**config.mk**
```make
export PLATFORM = asap7
export DESIGN_NAME = seg_scan_drv_flat
export DESIGN_NICKNAME = d
export VERILOG_FILES = /design/src/rtl/seg_scan_drv_pkg.sv /design/src/rtl/seg_scan_drv_if.sv /design/src/rtl/seg_scan_drv_ser16.sv /design/src/rtl/seg_scan_drv.sv /design/src/flat_wrapper.sv
export SDC_FILE = /design/constraint.sdc
export NUM_CORES = 1
export LEC_CHECK = 0
export ABC_AREA = 1
export ABC_CLOCK_PERIOD_IN_PS = 570
export BUFFER_PORTS_ARGS = -buffer_cell BUFx2_ASAP7_75t_R
export CAP_MARGIN = 25
export CORE_MARGIN = 2.5
export CORE_UTILIZATION = 55
export CORNER = TC
export DETAILED_ROUTE_END_ITERATION = 10
export GPL_TIMING_DRIVEN = 0
export PLACE_DENSITY = 0.83
export SETUP_SLACK_MARGIN = 2.0
export SYNTH_ARGS = -nofsm -noshare
export SYNTH_HDL_FRONTEND = slang
export SYNTH_SLANG_ARGS = --single-unit
```
**constraint.sdc**
```tcl
# times in ps, capacitances in fF
create_clock -name clk -period 570 [get_ports clk]
set_input_delay 57 -clock clk [delete_from_list [all_inputs] [get_ports clk]]
set_output_delay 57 -clock clk [all_outputs]
set_load 3 [all_outputs]
```
**src/rtl/seg_scan_drv_pkg.sv**
```systemverilog
// Shared constants for the 7-segment scan driver: segment encodings and FSM states.
package seg_scan_drv_pkg;

  // Active-low a..g in bits 7..1, dp_n in bit 0; index 0 is the last entry.
  localparam logic [15:0][7:0] SEG_HEX = {
    8'h71, 8'h61, 8'h85, 8'h63, 8'hC1, 8'h11, 8'h09, 8'h01,
    8'h1F, 8'h41, 8'h49, 8'h99, 8'h0D, 8'h25, 8'h9F, 8'h03
  };
  localparam logic [7:0] SEG_BLANK = 8'hFF;

  localparam logic [1:0] ST_SHIFT = 2'd0;
  localparam logic [1:0] ST_LATCH = 2'd1;
  localparam logic [1:0] ST_HOLD  = 2'd2;

  function automatic logic [7:0] seg_of(input logic [3:0] nib);
    return SEG_HEX[nib];
  endfunction

endpackage

```
**src/rtl/seg_scan_drv_if.sv**
```systemverilog
// Upstream valid/ready image port of the scan driver.
interface seg_scan_drv_if #(parameter int DIGITS = 8);
  logic [4*DIGITS-1:0] val;
  logic [DIGITS-1:0]   dp;
  logic [DIGITS-1:0]   blank;
  logic                lzs;
  logic                load;
  logic                ready;

  modport master (output val, dp, blank, lzs, load, input ready);
  modport slave  (input val, dp, blank, lzs, load, output ready);
endinterface

```
**src/rtl/seg_scan_drv_ser16.sv**
```systemverilog
// 16-bit LSB-first serialiser: ds changes at the start of each bit-period,
// shclk is high for the second half of it. ds holds its last bit when idle.
module seg_ser16 #(
  parameter int DIV = 2
) (
  input  logic        clk,
  input  logic        rst_n,
  input  logic        start,
  input  logic [15:0] word,
  output logic        busy,
  output logic        done,
  output logic        ds,
  output logic        shclk
);
  localparam int CW = $clog2(2*DIV);
  localparam logic [CW-1:0] CNT_LAST = CW'(2*DIV-1);
  localparam logic [CW-1:0] CNT_HI   = CW'(DIV);

  logic          busy_q, busy_d;
  logic          ds_q, ds_d;
  logic          shclk_q, shclk_d;
  logic [14:0]   sh_q, sh_d;
  logic [CW-1:0] cnt_q, cnt_d, cnt_inc;
  logic [3:0]    bit_q, bit_d;

  assign busy  = busy_q;
  assign ds    = ds_q;
  assign shclk = shclk_q;
  assign done  = busy_q && (cnt_q == CNT_LAST) && (bit_q == 4'd15);

  always_comb begin
    busy_d  = busy_q;
    ds_d    = ds_q;
    shclk_d = shclk_q;
    sh_d    = sh_q;
    cnt_d   = cnt_q;
    bit_d   = bit_q;
    cnt_inc = cnt_q + 1'b1;
    if (start && !busy_q) begin
      busy_d  = 1'b1;
      ds_d    = word[0];
      sh_d    = word[15:1];
      cnt_d   = '0;
      bit_d   = 4'd0;
      shclk_d = 1'b0;
    end else if (busy_q) begin
      if (cnt_q == CNT_LAST) begin
        cnt_d   = '0;
        shclk_d = 1'b0;
        if (bit_q == 4'd15) begin
          busy_d = 1'b0;
        end else begin
          bit_d = bit_q + 4'd1;
          ds_d  = sh_q[0];
          sh_d  = {1'b0, sh_q[14:1]};
        end
      end else begin
        cnt_d   = cnt_inc;
        shclk_d = (cnt_inc >= CNT_HI);
      end
    end
  end

  always_ff @(posedge clk or negedge rst_n) begin
    if (!rst_n) begin
      busy_q  <= 1'b0;
      ds_q    <= 1'b0;
      shclk_q <= 1'b0;
      sh_q    <= '0;
      cnt_q   <= '0;
      bit_q   <= 4'd0;
    end else begin
      busy_q  <= busy_d;
      ds_q    <= ds_d;
      shclk_q <= shclk_d;
      sh_q    <= sh_d;
      cnt_q   <= cnt_d;
      bit_q   <= bit_d;
    end
  end
endmodule

```
**src/rtl/seg_scan_drv.sv**
```systemverilog
// Multiplexed 7-segment scan driver for a daisy-chained 595 board: image capture,
// leading-zero suppression, SHIFT/LATCH/HOLD scan and PWM brightness on oe_n.
module seg_scan_drv #(
  parameter int DIGITS    = 8,
  parameter int DIV       = 2,
  parameter int HOLD_BITS = 16,
  parameter int BRIGHT_W  = 5
) (
  input  logic                clk,
  input  logic                rst_n,
  seg_scan_drv_if.slave       up,
  input  logic [BRIGHT_W-1:0] bright,
  output logic                ds,
  output logic                shclk,
  output logic                stclk,
  output logic                oe_n,
  output logic                frame
);
  import seg_scan_drv_pkg::*;

  localparam int DW = (DIGITS > 1) ? $clog2(DIGITS) : 1;
  localparam int HW = $clog2(HOLD_BITS);
  localparam int CW = $clog2(2*DIV);
  localparam logic [DW-1:0] DIG_LAST  = DW'(DIGITS-1);
  localparam logic [HW-1:0] HOLD_LAST = HW'(HOLD_BITS-1);
  localparam logic [CW-1:0] PC_LAST   = CW'(2*DIV-1);

  logic [1:0]          st_q, st_d;
  logic [DW-1:0]       dig_q, dig_d, kdig;
  logic [CW-1:0]       pc_q, pc_d;
  logic [HW-1:0]       hold_q, hold_d;
  logic [BRIGHT_W-1:0] bright_q, bright_d;
  logic                stclk_q, stclk_d, oe_n_q, oe_n_d, frame_q, frame_d;
  logic                pend_full_q, pend_full_d, pend_lzs_q, pend_lzs_d;
  logic [4*DIGITS-1:0] pend_val_q, pend_val_d, act_val_q, act_val_d, src_val;
  logic [DIGITS-1:0]   pend_dp_q, pend_dp_d, pend_blank_q, pend_blank_d;
  logic [DIGITS-1:0]   act_dp_q, act_dp_d, act_blk_q, act_blk_d;
  logic [DIGITS-1:0]   pend_mask, src_dp, src_blk;
  logic                lzs_run, kick, xfer, cap, pc_last, hold_last;
  logic [3:0]          nib;
  logic [7:0]          seg, sel;
  logic [15:0]         word;
  logic                ser_busy, ser_done;

  assign up.ready = !pend_full_q;
  assign stclk    = stclk_q;
  assign oe_n     = oe_n_q;
  assign frame    = frame_q;

  // Leading zeros become blank, scanning down from the top digit; digit 0 always shows.
  always_comb begin
    lzs_run   = pend_lzs_q;
    pend_mask = pend_blank_q;
    for (int i = DIGITS-1; i >= 1; i--) begin
      if (lzs_run && pend_val_q[4*i +: 4] == 4'h0) pend_mask[i] = 1'b1;
      else lzs_run = 1'b0;
    end
  end

  // A new word is kicked on the last HOLD clk so SHIFT starts with no dead cycle;
  // straight out of reset the serialiser is idle and SHIFT kicks it itself.
  always_comb begin
    pc_last   = (pc_q == PC_LAST);
    hold_last = (st_q == ST_HOLD) && (hold_q == HOLD_LAST) && pc_last;
    kick      = ((st_q == ST_SHIFT) && !ser_busy) || hold_last;
    kdig      = (st_q == ST_HOLD) ? ((dig_q == DIG_LAST) ? '0 : dig_q + 1'b1) : dig_q;
    xfer      = kick && (kdig == '0);
    cap       = up.load && (!pend_full_q || xfer);
    src_val   = (xfer && pend_full_q) ? pend_val_q : act_val_q;
    src_dp    = (xfer && pend_full_q) ? pend_dp_q  : act_dp_q;
    src_blk   = (xfer && pend_full_q) ? pend_mask  : act_blk_q;
    nib       = src_val[4*int'(kdig) +: 4];
    seg       = src_blk[kdig] ? SEG_BLANK : seg_of(nib);
    seg[0]    = seg[0] & ~src_dp[kdig];
    sel       = 8'd1 << kdig;
    word      = {sel, seg};
  end

  always_comb begin
    st_d         = st_q;
    dig_d        = dig_q;
    pc_d         = pc_q;
    hold_d       = hold_q;
    bright_d     = bright_q;
    stclk_d      = stclk_q;
    oe_n_d       = oe_n_q;
    frame_d      = 1'b0;
    pend_full_d  = pend_full_q;
    pend_val_d   = pend_val_q;
    pend_dp_d    = pend_dp_q;
    pend_blank_d = pend_blank_q;
    pend_lzs_d   = pend_lzs_q;
    act_val_d    = act_val_q;
    act_dp_d     = act_dp_q;
    act_blk_d    = act_blk_q;
    case (st_q)
      ST_SHIFT: if (ser_done) begin
        st_d    = ST_LATCH;
        pc_d    = '0;
        stclk_d = 1'b1;
      end
      ST_LATCH: if (pc_last) begin
        st_d     = ST_HOLD;
        pc_d     = '0;
        hold_d   = '0;
        stclk_d  = 1'b0;
        bright_d = bright;
        oe_n_d   = (bright == '0);
      end else begin
        pc_d = pc_q + 1'b1;
      end
      ST_HOLD: begin
        pc_d = pc_last ? '0 : pc_q + 1'b1;
        if (pc_last) hold_d = hold_q + 1'b1;
        oe_n_d = !(BRIGHT_W'(hold_d) < bright_q);
        if (hold_last) begin
          st_d    = ST_SHIFT;
          oe_n_d  = 1'b1;
          frame_d = (dig_q == DIG_LAST);
        end
      end
      default: st_d = ST_SHIFT;
    endcase
    if (kick) dig_d = kdig;
    if (xfer && pend_full_q) begin
      act_val_d = pend_val_q;
      act_dp_d  = pend_dp_q;
      act_blk_d = pend_mask;
    end
    if (xfer) pend_full_d = 1'b0;
    if (cap) begin
      pend_full_d  = 1'b1;
      pend_val_d   = up.val;
      pend_dp_d    = up.dp;
      pend_blank_d = up.blank;
      pend_lzs_d   = up.lzs;
    end
  end

  always_ff @(posedge clk or negedge rst_n) begin
    if (!rst_n) begin
      st_q         <= ST_SHIFT;
      dig_q        <= '0;
      pc_q         <= '0;
      hold_q       <= '0;
      bright_q     <= '0;
      stclk_q      <= 1'b0;
      oe_n_q       <= 1'b1;
      frame_q      <= 1'b0;
      pend_full_q  <= 1'b0;
      pend_val_q   <= '0;
      pend_dp_q    <= '0;
      pend_blank_q <= '0;
      pend_lzs_q   <= 1'b0;
      act_val_q    <= '0;
      act_dp_q     <= '0;
      act_blk_q    <= '1;
    end else begin
      st_q         <= st_d;
      dig_q        <= dig_d;
      pc_q         <= pc_d;
      hold_q       <= hold_d;
      bright_q     <= bright_d;
      stclk_q      <= stclk_d;
      oe_n_q       <= oe_n_d;
      frame_q      <= frame_d;
      pend_full_q  <= pend_full_d;
      pend_val_q   <= pend_val_d;
      pend_dp_q    <= pend_dp_d;
      pend_blank_q <= pend_blank_d;
      pend_lzs_q   <= pend_lzs_d;
      act_val_q    <= act_val_d;
      act_dp_q     <= act_dp_d;
      act_blk_q    <= act_blk_d;
    end
  end

  seg_ser16 #(.DIV(DIV)) u_ser (
    .clk   (clk),
    .rst_n (rst_n),
    .start (kick),
    .word  (word),
    .busy  (ser_busy),
    .done  (ser_done),
    .ds    (ds),
    .shclk (shclk)
  );
endmodule

```
**src/flat_wrapper.sv**
```systemverilog
// flat-port wrapper written by rule: the top's interface ports become plain ports
module seg_scan_drv_flat import seg_scan_drv_pkg::*;
#(
  parameter int DIGITS    = 8,
  parameter int DIV       = 2,
  parameter int HOLD_BITS = 16,
  parameter int BRIGHT_W  = 5
)
  (clk, rst_n, bright, ds, shclk, stclk, oe_n, frame, up_val, up_dp, up_blank, up_lzs, up_load, up_ready);
  seg_scan_drv_if #(.DIGITS(DIGITS)) up_i ();
  input  logic clk;
  input  logic rst_n;
  input  logic [BRIGHT_W-1:0] bright;
  output logic ds;
  output logic shclk;
  output logic stclk;
  output logic oe_n;
  output logic frame;
  input wire logic [$bits(up_i.val)-1:0] up_val;
  input wire logic [$bits(up_i.dp)-1:0] up_dp;
  input wire logic [$bits(up_i.blank)-1:0] up_blank;
  input wire logic [$bits(up_i.lzs)-1:0] up_lzs;
  input wire logic [$bits(up_i.load)-1:0] up_load;
  output wire logic [$bits(up_i.ready)-1:0] up_ready;
  assign up_i.val = up_val;
  assign up_i.dp = up_dp;
  assign up_i.blank = up_blank;
  assign up_i.lzs = up_lzs;
  assign up_i.load = up_load;
  assign up_ready = up_i.ready;
  seg_scan_drv #(.DIGITS(DIGITS), .DIV(DIV), .HOLD_BITS(HOLD_BITS), .BRIGHT_W(BRIGHT_W)) u_core (.clk(clk), .rst_n(rst_n), .up(up_i), .bright(bright), .ds(ds), .shclk(shclk), .stclk(stclk), .oe_n(oe_n), .frame(frame));
endmodule
```
======== Yosys cells after proc, flatten, opt, wreduce, memory -nomap -nowiden ========
Memories as Yosys holds them, arrays and structs flattened.
Index checks and enable logic that the tools add are counted.
cells by class
  bitwise operators ....................... 2
  shift operators ......................... 2
  $add $sub $neg .......................... 5
  mux-type cells .......................... 67
  magnitude comparators ................... 4
  equal/unequal tests ..................... 11
  reductions and logical operators ........ 44
operators with widths
  kind                   count
  $mux W15               4
  $mux W1                34
  $mux W32               1
  $mux W8                4
  $shiftx A32 B6 Y4      1
  $logic_not A4 Y1       7
  $mux W4                7
  $logic_and A1 B1 Y1    16
  $mux W2                8
  $reduce_bool A2 Y1     6
  $reduce_and A3 Y1      3
  $add A4 B1 Y4 const B  2
  $eq A4 B4 Y1 const B   2
  $pmux W4 S2            1
  $shl A1 B3 Y8 const A  1
  $bmux W1 S3            2
  $eq A2 B2 Y1 const B   3
  $mux W3                2
  $ne A2 B1 Y1 const B   3
  $pmux W2 S3            1
  $reduce_and A2 Y1      3
  $logic_not A5 Y1       1
  $lt A4 B5 Y1           1
  $lt A4 B5 Y1 const B   1
  other kinds (16)       21
word-level totals
  bits in registers ....................... 141
  memories kept ........................... 1
  bits of input ports ..................... 57
  word-level logic and storage cells ...... 158
  ROM bits ................................ 128
memory list
  memory            depth  width  read ports  clocked after memory_dff  write ports  line                    source
  (name not given)  16     8      1           0                         0            seg_scan_drv_pkg.sv:16  return SEG_HEX[nib];

======== Longest topological paths before layout ========
Gate-level depths: netlist of run 1.
  depth in word-level cells ............... 21
  depth in mapped cells ................... 20
  mapped depth without buffers ............ 18

======== By module ========
From an unflattened synthesis of run 1, not the netlist that was laid out.
second synthesis, totals
  cells, all modules ...................... 881
  area total of the unflattened synthesis .. 124.790 sq um
by module, submodules not included
  module        area an instance (sq um)  cells an instance  instances  seq. area each (sq um)
  seg_scan_drv  102.818                   727                1          44.352
  seg_ser16     21.972                    154                1          8.719

======== Worst setup path before layout of run 1 ========
OpenSTA, ideal clock, no wires.
  path kind ............................... register to register
  from .................................... reg u_core.st_q[1]
  to ...................................... reg u_core.u_ser.sh_q[3]
  cell stages (with the launch flop) ...... 16
  data required time ...................... 547.2 ps
  arrival time ............................ 467.4 ps
  period minus slack after synthesis ...... 490.2 ps
  setup slack ............................. 79.8 ps
  library setup time ...................... 22.8 ps
  cell sequence ........................... DFFASRHQNx1 -> NOR2x2 -> NAND2x2 -> INVx2 -> OAI21x1 -> NOR3x2 -> BUFx12f -> BUFx12f -> AOI21x1 -> OAI21x1 -> NAND2x1 -> OAI21x1 -> NAND2x2 -> XNOR2x2 -> OR3x1 -> AOI21x1
between the ends
  longest elaborated chain between the ends .. 12
  elaborated cells on any way between the ends .. 24
  classes of those cells .................. eq/ne: 2; shift: 1; mux: 8; reduce/logical: 12; memory: 1
ends and longest elaborated chain
  item                                                     line                      source
  start, declared                                          seg_scan_drv.sv:28        logic [1:0] st_q, st_d;
  start signal, assigned                                   seg_scan_drv.sv:159       st_q <= st_d;
  branches (longest 12 deep; another with $mem_v2 Z16 W8)  -
  end signal, assigned                                     seg_scan_drv_ser16.sv:69  sh_q <= '0;
  end signal, assigned                                     seg_scan_drv_ser16.sv:76  sh_q <= sh_d;
  end, declared                                            seg_scan_drv_ser16.sv:22  logic [14:0] sh_q, sh_d;
Several ways; the timed one is not identified. The select of a mux whose other input is x is not followed.
A chain may end at the register's enable or synchronous reset.

======== Worst setup path in the final report of run 1 ========
  from .................................... reg u_core.st_q[0]
  to ...................................... reg u_core.u_ser.sh_q[6]
The elaborated chain is that of the path after synthesis.

==> results of run 1 <==
## power breakdown
group	switching (mW)	internal, mW	total [mW]
Clock	0.126	0.149	0.275
Combinational	0.0326	0.0279	0.0606
Sequential	0.0141	0.219	0.233
## logic make-up (layout without fill, tap and decap cells)
group | count (synthesis) | count (layout)
AO/OA/AOI/OAI | 257 | 257
buffers and inverters | 127 | 254
flip-flops | 140 | 140
XOR/XNOR | 8 | 8
AND/OR/NAND/NOR | 278 | 278
other | 1 | 140
adder cells (fa/ha/maj) | 2 | 2
## layer usage
| metal | up-vias | share of wire (%) |
|---|---|---|
| M4 | 63 | 13 |
| M7 | - | 0 |
| M3 | 644 | 50 |
| M1 | 3087 | - |
| M2 | 4687 | 34 |
| M5 | 0 | 2.9 |
| M6 | 0 | 0 |
## repair_timing
| item | CTS | global route |
|---|---|---|
| endpoints found under the hold margin | 57 | 0 |
| endpoints found under the setup margin | 0 | 3 |
| setup buffers | 0 | 1 |
| hold buffers | 32 | 0 |
## sequential cells by signal, indices dropped and copies added (netlist names), 2 cells and up
name                 cells
u_core.act_blk_q         8
u_core.act_dp_q          8
u_core.bright_q          5
u_core.act_val_q        32
u_core.pend_val_q       32
u_core.hold_q            4
u_core.pend_dp_q         8
u_core.st_q              2
u_core.u_ser.bit_q       4
u_core.u_ser.sh_q       15
u_core.pc_q              2
u_core.pend_blank_q      8
u_core.dig_q             3
## cells in the mapped netlist
cell	number	share of area (%)
NAND3x1	27	3.6
OR2x2	2	0.15
AOI22x1	9	1.1
XOR2x2	7	0.94
INVx2	4	0.20
BUFx12f	3	0.66
TIEHIx1	1	0.037
NOR3x2	1	0.25
OA211x2	3	0.29
OAI21x1	63	6.2
OAI22x1	1	0.12
AOI221x1	2	0.34
AO21x2	1	0.086
XNOR2x2	1	0.13
AO32x1	8	0.79
NAND3x2	1	0.25
BUFx6f	5	0.61
AND2x2	23	1.7
AO21x1	81	6.0
BUFx3	1	0.074
OR4x1	4	0.34
AND3x1	36	2.7
AOI21x1	53	5.2
AO22x1	2	0.22
OA21x2	34	2.9
INVx1	80	2.9
NOR2x2	6	0.74
BUFx2	29	1.8
DFFASRHQNx1	140	45
INVx3	2	0.12
NOR2x1	42	3.1
AND5x1	2	0.20
NAND2x1	104	7.7
MAJx2	2	0.22
INVx4	1	0.074
NOR3x1	14	1.9
NAND2x2	7	0.86
BUFx4f	2	0.20
OR3x1	5	0.37
AND4x1	4	0.34
## stage by stage
| stage | hold WS, ps | std cells |
|---|---|---|
| after floorplan | 30.33 | 952 |
| after global placement | 54.59 | 1119 |
| after detailed placement | 54.83 | 1121 |
| after CTS | 3.056 | 1184 |
| after global routing | 0.8353 | 1185 |
| final | 3.299 | 1185 |
## worst max-delay path: cells and delay by family (launching register included)
kind            cells  cell delay (ps)
buf+inv             5              172
flops               1               68
compound gates      5              107
simple gates        7              178
## cell type report
| type | count | area [um^2] |
|---|---|---|
| well taps | 106 | 3.091 |
| clock inverters | 11 | 1.239 |
| fillers | 1055 | 68.56 |
| repair buffers | 96 | 7.771 |
| clock buffers | 20 | 3.849 |
| multi-input cells | 545 | 57.80 |
| flip-flops and latches | 140 | 53.07 |
| inverters | 87 | 3.966 |
| plain buffers | 40 | 3.951 |
| tie cells | 140 | 6.124 |
## worst min path at each step
stage	to	slack, ps
2_1_floorplan	u_core.act_blk_q[0]	30
3_3_place_gp	u_core.act_val_q[27]	55
3_5_place_dp	u_core.act_val_q[27]	55
4_1_cts	u_core.pend_val_q[7]	3
5_1_grt	u_core.pend_val_q[7]	0.8
6_report	u_core.pend_val_q[7]	3
==> impl_summary.log, run 1 <==
INFO  metric r2r-end = u_core.u_ser.sh_q[6]
INFO  metric min_from = up_val[7]
INFO  metric cts_htree_levels = 4
INFO  metric drt.antenna.violating_nets = 0
INFO  metric cpPeakStageDelay = 86 ps
INFO  metric skew = between 7 and 8 ps
INFO  metric min_path_cells = 3
INFO  metric post_synth_xor_area_fraction = 1.080%
INFO  metric cpMostUsedCell = AOI21x1
INFO  metric report.final.slew_viol_count = 0
INFO  metric post_cts_resized = 0
INFO  metric routed_length_on_m3 = 1302 um
INFO  metric skew_pair_late_insertion_delay = 86 ps
INFO  metric grt_start_max_net_pins = 59
INFO  metric grt-busiest-layer = M2
INFO  metric initial_utilization = 56.74%
INFO  metric cp_max_fo = 10
INFO  metric clkSlewWorstSetupHoldPaths = 17 ps
INFO  metric reported_max_cap_violation_count = 0
INFO  metric synthSimpleGateAreaFrac = 24.11%
INFO  metric worst_setup_path_end_kind = register
INFO  metric critPathRequiredTime = 645 ps
INFO  metric path_class = register to register
INFO  metric die_h = 19.70 um
INFO  metric power.density_cell_area = 4040 nW/um^2
INFO  metric insertedDiodeCount = 0
INFO  metric layout_min_cycle_time = 544.4 ps
INFO  metric port-buffer-count = 61
INFO  metric layout-drive-gt1-share = 24.28%
INFO  metric grt_pass1_wl = 4084 um
INFO  metric start_kind = register
INFO  metric report.final.setup_viol = 0
INFO  metric clock-root-buffer = BUFx4
INFO  metric hold_viol_final = 0
INFO  metric vdd_ir_max = 0.002199 V
INFO  metric dieWidth = 19.70 um
INFO  metric layout.core_utilization = 67.26%
INFO  metric m4RoutedLength = 350 um
INFO  metric num-nets-final = 1,124
INFO  metric tightestPinTransition = 131.3 ps
INFO  metric clock_tree.buffer_depth = 2
INFO  metric detailed_place.area = 133.3 um^2
INFO  metric r2r_cells = 17
INFO  metric vias = 8,481
INFO  metric grt_pass1_vias = 7,611
INFO  metric synth_area = between 100 and 150 um^2
INFO  metric hold_path.class = primary input to register
INFO  metric area_fraction_in_compound_gates_after_synthesis = 23.23%
INFO  metric place_hpwl = 1946 um
INFO  metric tritoncts.num_buffers = 17
INFO  metric synthToLayoutAreaGrowth = 18.54%
INFO  metric grt.m4_usage = 2.690%
INFO  metric critical_path_cell_list = BUFx12f, INVx4, NOR2x2, AOI21x1, INVx1, NOR2x1, INVx1, AOI21x1, NOR2x1, AOI21x1, NOR2x2, INVx2, NOR2x2, NAND2x1, NAND2x1, AOI21x1, OAI21x1
INFO  metric syn-mean-instance-area = 0.1462 um^2
INFO  metric crit_path_end = u_core.u_ser.sh_q[6]
INFO  metric grt_overflow = 0
INFO  metric max_freq = 1837 MHz
INFO  metric synth_seq_cells = 140
INFO  metric floorplan.die_area = 388.0 um^2
INFO  metric layout.cells.most_common_list = DFFASRHQNx1, TIEHIx1, BUFx2, NAND2x1, AO21x1
INFO  metric r2r_slack = 26 ps
INFO  metric clock_tree_from_tritoncts = done
INFO  metric drt_wl_total = approximately 2600 um
INFO  metric status = finished, final reports clean
INFO  metric critical-path-slowest-cell = INVx1
INFO  metric wl_m2 = 896 um
INFO  metric grt.total_usage = slightly above 8%
INFO  metric number_of_design_rule_violations_left_by_the_first_detailed_router_iteration = approximately 240
INFO  metric worstReg2RegStart = u_core.st_q[0]
INFO  metric post-layout-total-power = ~0.57 mW
INFO  metric yosys_warnings = 1
INFO  metric synthCells = 813
INFO  metric synthDistinctLibCells = 40
INFO  metric cts.sink_count = 140
INFO  metric yosys.area_share.adder = 0.2209%
INFO  metric core_region_area = 209.4 um^2
INFO  metric fin_area = 140.9 um^2
INFO  metric relative_max_transition_margin = roughly three fifths
INFO  metric power_leakage = 108.1 nW
INFO  metric wire_per_inst = 2.215 um
INFO  metric drcViolationCount = 0
INFO  metric rsz0062_at_grt = no
INFO  metric drtPass1Iterations = 4
INFO  metric critPathArrivalTime = 619 ps
INFO  metric postLayoutSetupSlackWorst = roughly 26 ps
INFO  metric top_level_ports = 63
INFO  metric cp-startpoint = u_core.st_q[0]
INFO  metric gp_congestion = 0.5812
INFO  metric m2_usage = 19.04%
INFO  metric globalRoutem3Util = 16.21%
INFO  metric synth_seq_area_share = 44.66%
INFO  metric synth_comb_area_leader = simple AND/OR/NAND/NOR gates
INFO  metric total_neg_setup_slack = 0 ps
INFO  metric final.period_utilization = 95.51%
INFO  metric placementRows = 53
INFO  metric routed_via_density = around 7.2
INFO  metric placement.setup.worst_slack = 22.95 ps
No activity file was read; power rests on OpenSTA's default activity.
==> run 2, diff against run 1 <==
--- a/config.mk
+++ b/config.mk
@@ -5,16 +5,18 @@
 export SDC_FILE = /design/constraint.sdc
 export NUM_CORES = 1
 export LEC_CHECK = 0
-export ABC_AREA = 1
+export ABC_AREA = 0
 export ABC_CLOCK_PERIOD_IN_PS = 570
 export BUFFER_PORTS_ARGS = -buffer_cell BUFx2_ASAP7_75t_R
 export CAP_MARGIN = 25
+export CELL_PAD_IN_SITES_DETAIL_PLACEMENT = 1
+export CELL_PAD_IN_SITES_GLOBAL_PLACEMENT = 1
 export CORE_MARGIN = 2.5
-export CORE_UTILIZATION = 55
+export CORE_UTILIZATION = 50
 export CORNER = TC
 export DETAILED_ROUTE_END_ITERATION = 10
 export GPL_TIMING_DRIVEN = 0
-export PLACE_DENSITY = 0.83
+export PLACE_DENSITY = 0.89
 export SETUP_SLACK_MARGIN = 2.0
 export SYNTH_ARGS = -nofsm -noshare
 export SYNTH_HDL_FRONTEND = slang
==> run 2 against run 1 <==
Area after synthesis down 10%. Design area down 6.8%. Clock-buffer cell count unchanged. Largest power group unchanged.
==> impl_summary.log, run 2 <==
INFO  metric status = finished, final reports clean
INFO  metric clkSlewWorstSetupHoldPaths = 18 ps (about the same)
INFO  metric layoutNonFillerInstCount = 1,084 (-8.5%)
INFO  metric sw_frac_of_total = 29.62% (-0.78 points)
INFO  metric postLayoutSetupSlackWorst = 12.88 ps (-12.73 ps)
INFO  metric min_from = up_lzs
INFO  metric cp-startpoint = u_core.pc_q[0]
INFO  metric top_level_ports = 63 (unchanged)
INFO  metric placed_cells = 996 (-11%)
INFO  metric synth_area = 106.8 um^2 (-10%)
INFO  metric power_leakage = 108.8 nW (+0.70%)
INFO  metric vias = 7,902 (-6.8%)
INFO  metric routed_via_density = 7.290 (+1.9%)
INFO  metric grt_pass1_vias = 7,541 (-0.92%)
INFO  metric relative_max_transition_margin = 61.22% (+2.2 points)
INFO  metric skew = 6.894 ps (-0.5571 ps)
INFO  metric report.final.setup_viol = 0 (unchanged)
INFO  metric drt.antenna.violating_nets = 0 (unchanged)
INFO  metric drtPass1Iterations = 3 (-1)
INFO  metric insertedDiodeCount = 0 (unchanged)
INFO  metric gp_congestion = 0.5719 (-1.6%)
INFO  metric synthCells = 687 (-15%)
INFO  metric layout-drive-gt1-share = 34.05% (+9.8 points)
INFO  metric tightestPinTransition = 124.1 ps (-7.180 ps)
INFO  metric post_cts_resized = 0 (unchanged)
INFO  metric initial_utilization = 51.39% (-5.4 points)
INFO  metric grt_overflow = 0 (unchanged)
INFO  metric cpPeakStageDelay = 81 ps (-5 ps)
INFO  metric yosys_warnings = 1 (unchanged)
INFO  metric clock_tree.buffer_depth = 2 (unchanged)
INFO  metric worstReg2RegStart = u_core.pc_q[0]
INFO  metric skew_pair_late_insertion_delay = 86 ps (about the same)
INFO  metric placement.setup.worst_slack = 31.94 ps (+8.998 ps)
INFO  metric tritoncts.num_buffers = 17 (unchanged)
INFO  metric fillerInstances = 1,491 (+41%)
INFO  metric grt_pass1_wl = 4178 um (+2.3%)
INFO  metric synthToLayoutAreaGrowth = 22.85%
INFO  metric synth_seq_cells = 140 (unchanged)
INFO  metric layout.cells.most_common = BUFx2
INFO  metric synth_seq_area_share = 49.68% (+5.0 points)
INFO  metric async_flop_share = 100.0% (unchanged)
INFO  metric power.clock.fraction = 48.3% (about the same)
INFO  metric port-buffer-count = 62 (+1.6%)
INFO  metric number_of_design_rule_violations_left_by_the_first_detailed_router_iteration = 206 (-16%)
INFO  metric synth_top_cells_by_area = DFFASRHQNx1, AO21x1, NOR2x1, AND2x2, AOI21x1
INFO  metric power.switching = 0.1756 mW (+1.5%)
INFO  metric rsz0062_at_grt = no
INFO  metric worst_setup_path_end_kind = register
INFO  metric critPathArrivalTime = 622 ps (+3 ps)
INFO  metric layout_min_cycle_time = 557.1 ps (+12.73 ps)
INFO  metric core_region_area = 207.9 um^2 (-0.74%)
INFO  metric total_neg_setup_slack = 0 ps (unchanged)
INFO  metric grt.total_usage = 8.441% (+0.23 points)
INFO  metric report.final.slew_viol_count = 0 (unchanged)
INFO  metric placementRows = 53 (unchanged)
INFO  metric cellInternalPower = 0.4172 mW (+5.4%)
INFO  metric synth_ff_type = DFFASRHQNx1
INFO  metric path_class = register to register
INFO  metric grt_start_max_net_pins = 58 (-1.7%)
INFO  metric drt_wl_total = 2687 um (+2.4%)
INFO  metric syn-mean-instance-area = 0.1555 um^2 (+6.4%)
INFO  metric dieWidth = 19.62 um (-0.42%)
INFO  metric power.density_cell_area = 4518 nW/um^2 (+12%)
INFO  metric cts_htree_levels = 4 (unchanged)
INFO  metric drcViolationCount = 0 (unchanged)
INFO  metric reported_max_cap_violation_count = 0 (unchanged)
INFO  metric floorplan.die_area = 384.8 um^2 (-0.83%)
INFO  metric power.sequential.fraction = 42.5% (+1.6 points)
INFO  metric layout.cells.most_common_list = BUFx2, DFFASRHQNx1, TIEHIx1, AO21x1, NOR2x1
INFO  metric hold_viol_final = 0 (unchanged)
INFO  metric max_freq = 1795 MHz (-2.3%)
INFO  metric die_h = 19.62 um (-0.42%)
INFO  metric synthDominantAreaCellType = DFFASRHQNx1
INFO  metric clock_tree_from_tritoncts = done
INFO  metric post-cts-setup-buffers = 0 (unchanged)
INFO  metric synth.most_common_cell = DFFASRHQNx1
INFO  metric synth_top_area_share = 49.68% (+5.0 points)
INFO  metric wl_m2 = 893 um (-0.33%)
INFO  metric critical-path-slowest-cell = DFFASRHQNx1
INFO  metric m4RoutedLength = 276 um (-21%)
INFO  metric biggestRegsByFlops = u_core.act_val_q (32), u_core.pend_val_q (32), u_core.u_ser.sh_q (15)
INFO  metric final.period_utilization = 97.74% (+2.2 points)
INFO  metric hold_path.class = primary input to register
INFO  metric cp_max_fo = 10 (unchanged)
INFO  metric num-nets-final = 1,022 (-9.1%)
INFO  metric share_comb_of_total_power = 9.1% (-1.5 points)
INFO  metric vdd_ir_max = 0.002016 V (-8.3%)
INFO  metric place_hpwl = 1800 um (-7.5%)
INFO  metric wire_per_inst = 2.479 um (+12%)
INFO  metric synthDistinctLibCells = 44 (+10%)
INFO  metric critical_path_cell_list = OR2x2, BUFx2, OR4x2, AOI221x1, BUFx3, BUFx6f, AND2x4, AOI211x1, OR5x1, AOI22x1, XNOR2x2, AO221x1, OA21x2
INFO  metric start_kind = register
INFO  metric r2r_slack = 13 ps (-13 ps)
INFO  metric routed_length_on_m3 = 1425 um (+9.4%)
INFO  metric clock-root-buffer = BUFx4
INFO  metric cts.sink_count = 140 (unchanged)
INFO  metric synth_common_cells = DFFASRHQNx1, AO21x1, NOR2x1
INFO  metric critPathRequiredTime = 635 ps (-10 ps)
## run 2: cell types whose count changed in the layout (fill, tap and decap cells not counted), sizes merged, moves of 10 or more
cell    previous run  this run
AOI211             0        10
OAI21             63        15
NAND3             28         1
BUF              156       185
AND3              36        17
AND2              23        64
NAND2            111        34
NOR3              15         0
NOR2              48        75
OR3                5        21
INV               97        34
## run 2: routing by layer
metal	share of wire [%]	vias up	track usage (%)
M4	10	63	2.668
M6	0	0	0
M3	53	529	18.24
M7	0	-	0
M2	33	4505	17.62
M1	-	2805	-
M5	3.4	0	2.335
## run 2: timing repair
action                                  in CTS  in global routing
hold buffers                                55                  1
endpoints found under the setup margin       0                  0
endpoints found under the hold margin       80                  7
## run 2: layout make-up
type | count | area, um^2 | area share, %
flip-flops and latches | 140 | 53.07 | 40.44
multi-input cells | 476 | 48.76 | 37.15
repair buffers | 120 | 9.506 | 7.244
tie cells | 140 | 6.124 | 4.666
plain buffers | 45 | 3.864 | 2.944
clock buffers | 20 | 3.849 | 2.933
well taps | 106 | 3.091 | 2.355
clock inverters | 12 | 1.881 | 1.433
inverters | 25 | 1.094 | 0.8332
## run 2: final timing paths
check,end,cells past startpoint
worst max-delay path,u_core.u_ser.sh_q[5],13
worst min-delay path,u_core.pend_lzs_q,3
worst max register to register,u_core.u_ser.sh_q[5],13
worst min register to register,u_core.act_blk_q[4],1
max in group asynchronous,u_core.act_blk_q[1],4
min in group asynchronous,u_core.hold_q[1],3
## run 2: through the flow
step           total power, mW  hold slack, ps  utilization (%)  area, um^2
4_1_cts                 0.5894           2.754            63.10       131.2
5_1_grt                 0.6049           3.386            63.13       131.2
3_5_place_dp            0.3025           55.06            58.41       121.4
2_1_floorplan           0.2831           30.33                -       112.9
3_3_place_gp            0.3006           54.74            57.98       120.5
6_report                0.5929           5.652            63.13       131.2
## run 2: power groups by stage
stage                     clock, mW  combinational [mW]  sequential [mW]
after floorplan                   0              0.0292            0.254
after detailed placement          0              0.0457            0.257
final                         0.287              0.0542            0.252
after global routing          0.295              0.0570            0.253
after CTS                     0.286              0.0523            0.252
after global placement            0              0.0429            0.258
## run 2: critical path: cells and delay by family (launching register included)
kind,cells,cell delay (ps)
compound gates,5,131
buf+inv,3,98
xor+xnor,1,34
flops,1,81
simple gates,4,185
## run 2: logic make-up after synthesis
group           count (synthesis)  share of synthesized area (%)
simple gates                  249                          21.17
xor+xnor                        9                          1.351
fa+ha+maj                       3                         0.3685
buf+inv                        70                          4.640
compound gates                215                          22.75
other cells                     1                        0.04094
flops                         140                          49.68
